**src/rtl/uart_pkg.sv**
```systemverilog
// Shared UART definitions: parity modes, receiver state encoding and the
// parity helper used by both directions of the link.
package uart_pkg;

    localparam int PARITY_NONE = 0;
    localparam int PARITY_ODD  = 1;
    localparam int PARITY_EVEN = 2;

    typedef enum logic [2:0] {
        ST_IDLE,
        ST_START,
        ST_DATA,
        ST_PARITY,
        ST_STOP,
        ST_BRK_WAIT
    } rx_state_e;

    // Expected line parity bit; unused upper data bits must be zero.
    function automatic logic uart_parity(input logic [8:0] data, input int mode);
        case (mode)
            PARITY_ODD:  return ~^data;
            PARITY_EVEN: return ^data;
            default:     return 1'b0;
        endcase
    endfunction

endpackage

```
**src/rtl/uart_bit_sampler.sv**
```systemverilog
// Two-flop synchronizer on the serial pin plus a 3-sample majority voter
// centred on the middle of the bit period.
module uart_bit_sampler #(
    parameter int CLKS_PER_BIT = 87,
    parameter int CNT_W        = $clog2(CLKS_PER_BIT)
) (
    input  logic             i_clock,
    input  logic             i_rst_n,
    input  logic             i_rx_serial,
    input  logic [CNT_W-1:0] i_clk_cnt,
    output logic             o_rx_s,
    output logic             o_bit_vote
);

    localparam int MID = (CLKS_PER_BIT - 1) / 2;
    localparam logic [CNT_W-1:0] CNT_S0 = CNT_W'(MID - 1);
    localparam logic [CNT_W-1:0] CNT_S1 = CNT_W'(MID);

    logic [1:0] sync_q;
    logic       samp0_q;
    logic       samp1_q;

    always_ff @(posedge i_clock or negedge i_rst_n) begin
        if (!i_rst_n) begin
            sync_q  <= 2'b11;
            samp0_q <= 1'b1;
            samp1_q <= 1'b1;
        end else begin
            sync_q <= {sync_q[0], i_rx_serial};
            if (i_clk_cnt == CNT_S0) samp0_q <= sync_q[1];
            if (i_clk_cnt == CNT_S1) samp1_q <= sync_q[1];
        end
    end

    assign o_rx_s = sync_q[1];

    // Third sample is the live value, so the vote is valid at count MID+1.
    assign o_bit_vote = (samp0_q & samp1_q) | (samp0_q & o_rx_s) | (samp1_q & o_rx_s);

endmodule

```
**src/rtl/uart_rx_framed.sv**
```systemverilog
// Parametrised UART receiver (5..9 data bits, none/odd/even parity, 1 or 2
// stop bits) with parity/framing/break/overrun reporting and ready/valid output.
module uart_rx_framed
    import uart_pkg::*;
#(
    parameter int CLKS_PER_BIT = 87,
    parameter int DATA_BITS    = 8,
    parameter int PARITY       = 0,
    parameter int STOP_BITS    = 1
) (
    input  logic                 i_clock,
    input  logic                 i_rst_n,
    input  logic                 i_rx_serial,
    input  logic                 i_rx_ready,
    output logic                 o_rx_dv,
    output logic [DATA_BITS-1:0] o_rx_byte,
    output logic                 o_parity_err,
    output logic                 o_frame_err,
    output logic                 o_overrun,
    output logic                 o_break,
    output logic                 o_rx_active
);

    if (CLKS_PER_BIT < 4) begin : g_bad_cpb
        $error("uart_rx_framed: CLKS_PER_BIT must be >= 4");
    end
    if (DATA_BITS < 5 || DATA_BITS > 9) begin : g_bad_db
        $error("uart_rx_framed: DATA_BITS must be in 5..9");
    end
    if (PARITY < 0 || PARITY > 2) begin : g_bad_par
        $error("uart_rx_framed: PARITY must be 0, 1 or 2");
    end
    if (STOP_BITS < 1 || STOP_BITS > 2) begin : g_bad_stop
        $error("uart_rx_framed: STOP_BITS must be 1 or 2");
    end

    localparam int CNT_W = $clog2(CLKS_PER_BIT);
    localparam int MID   = (CLKS_PER_BIT - 1) / 2;
    localparam logic [CNT_W-1:0] CNT_LAST = CNT_W'(CLKS_PER_BIT - 1);
    localparam logic [CNT_W-1:0] CNT_VOTE = CNT_W'(MID + 1);

    rx_state_e            state_q;
    logic [CNT_W-1:0]     clk_cnt_q;
    logic [3:0]           bit_idx_q;
    logic [DATA_BITS-1:0] shift_q;
    logic                 par_err_q;
    logic                 all_zero_q;
    logic                 rx_dv_q;
    logic [DATA_BITS-1:0] rx_byte_q;
    logic                 parity_err_q;
    logic                 frame_err_q;
    logic                 overrun_q;
    logic                 break_q;
    logic                 rx_active_q;

    logic rx_s;
    logic bit_vote;
    logic vote_now;
    logic bit_end;
    logic stop_vote;
    logic stop_low;
    logic is_break;
    logic frame_done;

    uart_bit_sampler #(
        .CLKS_PER_BIT (CLKS_PER_BIT),
        .CNT_W        (CNT_W)
    ) u_sampler (
        .i_clock     (i_clock),
        .i_rst_n     (i_rst_n),
        .i_rx_serial (i_rx_serial),
        .i_clk_cnt   (clk_cnt_q),
        .o_rx_s      (rx_s),
        .o_bit_vote  (bit_vote)
    );

    assign vote_now = (clk_cnt_q == CNT_VOTE);
    assign bit_end  = (clk_cnt_q == CNT_LAST);

    // A frame ends at the vote of a low stop bit or of the last stop bit.
    always_comb begin
        stop_vote  = (state_q == ST_STOP) && vote_now;
        stop_low   = stop_vote && !bit_vote;
        is_break   = stop_low && all_zero_q && (bit_idx_q == 4'd0);
        frame_done = stop_vote && !is_break &&
                     (!bit_vote || (bit_idx_q == 4'(STOP_BITS - 1)));
    end

    always_ff @(posedge i_clock or negedge i_rst_n) begin
        if (!i_rst_n) begin
            state_q      <= ST_IDLE;
            clk_cnt_q    <= '0;
            bit_idx_q    <= '0;
            shift_q      <= '0;
            par_err_q    <= 1'b0;
            all_zero_q   <= 1'b0;
            rx_dv_q      <= 1'b0;
            rx_byte_q    <= '0;
            parity_err_q <= 1'b0;
            frame_err_q  <= 1'b0;
            overrun_q    <= 1'b0;
            break_q      <= 1'b0;
            rx_active_q  <= 1'b0;
        end else begin
            overrun_q   <= 1'b0;
            break_q     <= is_break;
            rx_active_q <= (state_q != ST_IDLE);
            if (rx_dv_q && i_rx_ready) rx_dv_q <= 1'b0;
            if (frame_done) begin
                if (!rx_dv_q || i_rx_ready) begin
                    rx_dv_q      <= 1'b1;
                    rx_byte_q    <= shift_q;
                    parity_err_q <= par_err_q;
                    frame_err_q  <= stop_low;
                end else begin
                    overrun_q <= 1'b1;
                end
            end
            clk_cnt_q <= bit_end ? '0 : clk_cnt_q + 1'b1;

            case (state_q)
                ST_IDLE: begin
                    clk_cnt_q  <= '0;
                    bit_idx_q  <= '0;
                    par_err_q  <= 1'b0;
                    all_zero_q <= 1'b1;
                    if (!rx_s) state_q <= ST_START;
                end
                ST_START: begin
                    if (vote_now && bit_vote) state_q <= ST_IDLE;
                    else if (bit_end)         state_q <= ST_DATA;
                end
                ST_DATA: begin
                    if (vote_now) begin
                        shift_q <= {bit_vote, shift_q[DATA_BITS-1:1]};
                        if (bit_vote) all_zero_q <= 1'b0;
                    end
                    if (bit_end) begin
                        if (bit_idx_q == 4'(DATA_BITS - 1)) begin
                            bit_idx_q <= '0;
                            state_q   <= (PARITY != PARITY_NONE) ? ST_PARITY : ST_STOP;
                        end else begin
                            bit_idx_q <= bit_idx_q + 4'd1;
                        end
                    end
                end
                ST_PARITY: begin
                    if (vote_now) begin
                        if (bit_vote != uart_parity(9'(shift_q), PARITY)) par_err_q <= 1'b1;
                        if (bit_vote) all_zero_q <= 1'b0;
                    end
                    if (bit_end) state_q <= ST_STOP;
                end
                ST_STOP: begin
                    if (is_break)        state_q   <= ST_BRK_WAIT;
                    else if (frame_done) state_q   <= ST_IDLE;
                    else if (bit_end)    bit_idx_q <= bit_idx_q + 4'd1;
                end
                ST_BRK_WAIT: begin
                    clk_cnt_q <= '0;
                    if (rx_s) state_q <= ST_IDLE;
                end
                default: state_q <= ST_IDLE;
            endcase
        end
    end

    assign o_rx_dv      = rx_dv_q;
    assign o_rx_byte    = rx_byte_q;
    assign o_parity_err = parity_err_q;
    assign o_frame_err  = frame_err_q;
    assign o_overrun    = overrun_q;
    assign o_break      = break_q;
    assign o_rx_active  = rx_active_q;

endmodule

```
**config.mk**
```make
export PLATFORM = ihp-sg13g2
export DESIGN_NAME = uart_rx_framed
export DESIGN_NICKNAME = d
export VERILOG_FILES = /design/src/rtl/uart_pkg.sv /design/src/rtl/uart_bit_sampler.sv /design/src/rtl/uart_rx_framed.sv
export SDC_FILE = /design/constraint.sdc
export NUM_CORES = 1
export LEC_CHECK = 0
export BUFFER_PORTS_ARGS = -buffer_cell sg13g2_buf_2
export CORE_MARGIN = 20
export CORE_UTILIZATION = 35
export DETAILED_ROUTE_END_ITERATION = 12
export GPL_ROUTABILITY_DRIVEN = 0
export PLACE_DENSITY = 0.5
export SYNTH_ARGS = -nofsm -noshare
export SYNTH_HDL_FRONTEND = slang
export SYNTH_HIERARCHICAL = 1
export SYNTH_SLANG_ARGS = --single-unit
```
**constraint.sdc**
```tcl
create_clock -name i_clock -period 1.25 [get_ports i_clock]
set_input_delay 0.125 -clock i_clock [delete_from_list [all_inputs] [get_ports i_clock]]
set_output_delay 0.125 -clock i_clock [all_outputs]
set_load 0.01 [all_outputs]
```
* Yosys cells after proc, flatten, opt, wreduce, memory -nomap -nowiden
Cells that the tools add are included.
W data, S select, Z words.
** Cells by class
- Equality and inequality tests :: 24
- Bitwise logic cells :: 5
- Muxes and demuxes :: 29
- Add/subtract/negate cells :: 2
- Reductions and logical operators :: 27
** Operator list (count)
- $mux W3 :: 9
- $eq A7 B6 Y1 const B :: 3
- $mux W4 :: 5
- $ne A2 B2 Y1 const B :: 9
- $pmux W3 S6 :: 1
- $mux W7 :: 2
- $pmux W4 S3 :: 1
- $mux W1 :: 9
- $logic_and A1 B1 Y1 :: 8
- $add A7 B1 Y7 const B :: 1
- $eq A7 B7 Y1 const B :: 1
- $reduce_and A7 Y1 :: 1
- $eq A3 B2 Y1 const B :: 2
- $eq A3 B3 Y1 const B :: 2
- $ne A2 B1 Y1 const B :: 3
- $ne A3 B3 Y1 const B :: 2
- $reduce_and A3 Y1 :: 2
- $reduce_bool A3 Y1 :: 2
- $reduce_and A5 Y1 :: 1
- $add A4 B1 Y4 const B :: 1
- $eq A4 B3 Y1 const B :: 1
- $logic_not A4 Y1 :: 1
- $pmux W1 S2 :: 2
- $reduce_and A2 Y1 :: 2
- other kinds (8) :: 16
** Word-level totals
- Logic and storage cells :: 103
- Output and inout port bits :: 14
- Input bits :: 4
- Register bits after elaboration :: 42

* Depth between registers and ports, before layout
- Word-level depth :: 13
- Gate-level depth with buffers :: 8

* Modules after synthesis
The synthesis kept the hierarchy.
** Modules (own cells, without submodules)
- uart_rx_framed :: area an instance 3218.7 um^2, times used 1, cells an instance 159
- uart_bit_sampler :: area an instance 324.8 um^2, times used 1, cells an instance 16

* Worst setup path before layout
Ideal clock, no wire load.
- Path kind :: reg-to-reg
- Start :: reg u_sampler.sync_q[1]
- End :: reg frame_err_q, in the netlist o_frame_err
- Slack :: 0.133 ns
- Required time :: 1.132 ns
- Stages on the path, launching flop included :: 9
- Arrival time :: 0.999 ns
- Buffers on the path :: 1
- Path through :: dfrbpq_1 -> a21o_1 -> o21ai_1 -> nor2b_1 -> mux2_1 -> inv_1 -> nand4_1 -> buf_4 -> mux2_1
** Between the ends
- Cells in the longest elaborated chain, start to end :: 11
- Elaborated cells on any way between the ends :: 13
- Those cells by class :: bitwise (4); reduce/logical (9)
** Ends and longest elaborated chain
- start: declaration :: RTL line uart_bit_sampler.sv:19 : logic [1:0] sync_q;
- start signal: assignment :: RTL line uart_bit_sampler.sv:29 : sync_q <= {sync_q[0], i_rx_serial};
- $and A1 B1 Y1 :: RTL line uart_bit_sampler.sv:38 : assign o_bit_vote = (samp0_q & samp1_q) | (samp0_q & o_rx_s) | (samp1_q & o_rx_s);
- $or A1 B1 Y1 :: RTL line uart_bit_sampler.sv:38
- $or A1 B1 Y1 * :: RTL line uart_bit_sampler.sv:38
- named net bit_vote :: RTL line uart_rx_framed.sv:57 : logic bit_vote;
- $logic_not A1 Y1 * :: RTL line uart_rx_framed.sv:83, uart_rx_framed.sv:86
- $logic_and A1 B1 Y1 :: RTL line uart_rx_framed.sv:83 : stop_low = stop_vote && !bit_vote;
- $logic_and A1 B1 Y1 (2 in a row) :: RTL line uart_rx_framed.sv:84 : is_break = stop_low && all_zero_q && (bit_idx_q == 4'd0);
- $logic_not A1 Y1 :: RTL line uart_rx_framed.sv:85 : frame_done = stop_vote && !is_break &&
- $logic_and A1 B1 Y1 (2 in a row) :: RTL line uart_rx_framed.sv:85
- $reduce_and A2 Y1 (no source line)
- end signal: assignment :: RTL line uart_rx_framed.sv:114 : frame_err_q <= stop_low;
- end: declaration :: RTL line uart_rx_framed.sv:51 : logic frame_err_q;
The timed path passes the listed nets; every way through them passes the cells marked *.
A chain may end at the register's enable or synchronous reset.

* Worst setup path in the final report
- Start :: reg u_sampler.sync_q[1]
- End :: reg rx_byte_q[6], in the netlist o_rx_byte[6]
** Between the ends
- Cells in the longest elaborated chain, start to end :: 11
- Elaborated cells on any way between the ends :: 13
- Those cells by class :: bitwise (4); reduce/logical (9)
** Ends and longest elaborated chain
- $and A1 B1 Y1 :: RTL line uart_bit_sampler.sv:38
- $or A1 B1 Y1 :: RTL line uart_bit_sampler.sv:38
- $or A1 B1 Y1 * :: RTL line uart_bit_sampler.sv:38
- named net bit_vote :: RTL line uart_rx_framed.sv:57
- $logic_not A1 Y1 * :: RTL line uart_rx_framed.sv:83, uart_rx_framed.sv:86
- $logic_and A1 B1 Y1 :: RTL line uart_rx_framed.sv:83
- $logic_and A1 B1 Y1 (2 in a row) :: RTL line uart_rx_framed.sv:84
- $logic_not A1 Y1 :: RTL line uart_rx_framed.sv:85
- $logic_and A1 B1 Y1 :: RTL line uart_rx_framed.sv:85
- $logic_and A1 B1 Y1 * :: RTL line uart_rx_framed.sv:85
- $reduce_and A2 Y1 (no source line) *
- end signal: assignment :: RTL line uart_rx_framed.sv:112 : rx_byte_q <= shift_q;
- end: declaration :: RTL line uart_rx_framed.sv:49 : logic [DATA_BITS-1:0] rx_byte_q;
Marks and branches as above.

==> results by group <==
STA
  – Max-fanout violation count: 0
  – Worst rel slew slack: 0.9263
  – Clk_skew: 0.004731 ns
  – Setup TNS: 0 ns
  – Slew @ Worst Pin: 0.1848 ns
  – Final setup violation count: 0
  – FMAX: approximately 860 MHz
  – RSZ-0062 raised after global routing: true
  – Worst setup margin: slightly above 0.08 ns
  – Max-slew violation count: 0
  – Final worst path period need: between 1 and 1.5 ns
  – Final period util: 0.9349
  – Final Hold Fails: 0

Synthesis
  – Mux cell area share after synthesis: 0.1178
  – Synth top area cells: dfrbpq_1, mux2_1, o21ai_1
  – Seq/Total Area, Yosys: 0.5807
  – Share of the synthesized area in the top cell type: 0.5807
  – Largest family of logic cells by synthesized area: simple AND/OR/NAND/NOR gates
  – Most common cell in the netlist: dfrbpq_1
  – Main synth FF type: dfrbpq_1
  – Synth cell types: 34
  – Syn Area/Cell: 20.25 um2
  – Synth Warn #: 4
  – XOR/XNOR Fraction of Synth Area: 0.02048
  – Mapped Area: 0.003544 mm2
  – Seq cells post-synth: 42
  – Largest area contributor in the synthesized netlist: dfrbpq_1
  – Post-Syn Instances: 175
  – List of most frequent post-synthesis cells: dfrbpq_1, mux2_1, inv_1, nor2_1, o21ai_1
  – Post-synthesis compound-gate area fraction: 0.05939
  – Mapped Nets: roughly 180
  – Simple-Gate Fraction of Synth Area: 0.1848

Clocking
  – Htree depth: 3
  – CTS tree: done
  – Bufs on Longest Clock Path: 2
  – Clk pin slew, worst setup/hold paths: approximately 0.040 ns
  – Root buf cell: buf_4
  – Clock Latency Late Sink: 0.23 ns
  – Number of buffers created by CTS: 9
  – Clock sink count: 42

Power
  – Power density cells: around 750 mW/mm2
  – Leak Pwr: between 0.3 and 0.4 uW
  – Maximum vdd ir drop: 3.838 mV

Place
  – DP Worst Slack: 0.002164 ns
  – Placed Cells incl. Taps: 205
  – Port-buffer cells: 17
  – Area after DPL: 0.003776 mm2
  – DP HPWL: 4194 um

Routing
  – WL final: 5464 um
  – DR pass1 iterations: 4
  – Final ANT Viol Nets: 0
  – Routed len/inst: approximately 24 um
  – # DRC: 0
  – First DRT Iteration DRCs: 65
  – Via density: between 6 and 7
  – DR vias: 1,382

GRT
  – GRT Max-Usage Layer: Metal2
  – First-pass GRT wire length: 8654 um
  – Initial antenna violation count: 0
  – Vias in the first global route: about 1,400
  – Global routing usage on Metal4: 0
  – GRT Util Overall: 0.03988
  – GRT Metal3 Usage: 0.06692
  – GRT overflow: 0
  – Largest net degree at the start of global routing: 9
  – Metal2 Resource Use GR: 0.09609

Finish
  – Number of diodes: 0
  – Share of layout cells above drive strength 1: 0.1991
  – Area Growth Syn to Fin: 13.26%
  – Nets: 226
  – Final Util: 0.4233
  – Non-Filler Instances: 226
  – Finished Cell Area: 0.004013 mm2

Setup path
  – Maximum fanout along the worst path: 7
  – Kind of critical path: reg2reg
  – CP endpoint kind: flip-flop
  – Crit path launch type: flip-flop
  – Worst Path Required: 1.36 ns
  – Worst Path Arrival: 1.28 ns

Hold path
  – Hold Path Class: in2reg

Die
  – Row Count: 25
  – Die Span Y: 140.6 um
  – Tapcells: 0
  – Die area: slightly below 0.02 mm2
  – Initial core utilization: 0.3738
  – IO Count: 18
  – Core Area: between 0.009 and 0.01 mm2
  – Die width: 140.6 um

Status
  – Outcome: finished, final reports clean

Flow run
  – Max-Cap Viols: 0
[sequential cells by signal, summed over array words and instances (netlist names), 2 cells and up]
signal / cells
bit_idx_q: 4
clk_cnt_q: 7
o_rx_byte: 8
shift_q: 8
state_q: 3
u_sampler/sync_q: 2
[through the flow]
| stage | total power [uW] | hold WS, ns |
|---|---|---|
| finish | 3009 | 0.1087 |
| floorplan | 2322 | 0.1758 |
| CTS | 3019 | 0.09915 |
| detailed placement | 2444 | 0.1874 |
| global placement | 2439 | 0.1910 |
| global route | 3121 | 0.09525 |
[where the power goes]
group          total, uW  internal, uW  switching [uW]
logic                370           170             200
clock network        581           279             303
registers           2060          1980            75.2
[final cells by class]
| class | count | area [um2] |
|---|---|---|
| multi-input cells | 116 | 1366 |
| clock inverters | 6 | 32.66 |
| inverters | 13 | 72.58 |
| fillers | 585 | 5467 |
| clock buffers | 9 | 130.6 |
| flip-flops and latches | 42 | 2061 |
| repair buffers | 40 | 350.2 |
[critical path, cell delays in order, from the launching register on]
cell	delay, ns
dfrbpq_2	0.20
a21o_1	0.11
o21ai_1	0.06
nor2b_1	0.07
mux2_1	0.14
inv_2	0.04
nand4_1	0.13
buf_4	0.15
mux2_1	0.14
[metal layers]
layer / share of wire / wire length (um)
Metal2: 0.53 / 2878
Metal3: 0.46 / 2534
Metal4: 0.0093 / 51
Metal5: 0 / 0
[worst paths after layout]
path | start | end | slack, ns | cells after the start
setup / recovery | u_sampler/sync_q[1] | o_rx_byte[6] | 0.08 | 8
hold / removal | i_rx_ready | o_overrun | 0.11 | 3
setup reg to reg | u_sampler/sync_q[1] | o_rx_byte[6] | 0.08 | 8
hold reg to reg | u_sampler/sync_q[0] | u_sampler/sync_q[1] | 0.20 | 0
max in group asynchronous | i_rst_n | shift_q[1] | 0.80 | 3
min in group asynchronous | i_rst_n | clk_cnt_q[3] | 0.12 | 1
[cells in the final DEF (no fill, tap or decap), drive strengths merged, types with 6 or more instances in the layout]
cell     n
buf     48
nand4    8
nand3    9
nand2b   6
o21ai   10
inv     19
a21oi    6
nor3     6
mux2    23
dfrbpq  42
nand2   10
nor2    12
[what timing repair did]
item	CTS	global route
pin swaps	0	2
setup buffers	0	5
hold buffers	1	0
gates resized for setup	1	4
endpoints found under the setup margin	5	14
hold endpoints to repair	1	0
[cells by family (layout without fill, tap and decap cells)]
logic type	Yosys count	in the layout
xor gates and xnor gates	5	5
muxes	23	23
DFF	42	42
buffers and inverters	17	68
and+or+nand+nor	67	67
AOI/OAI and AO/OA	21	21
(Power assumes the default switching activity.)
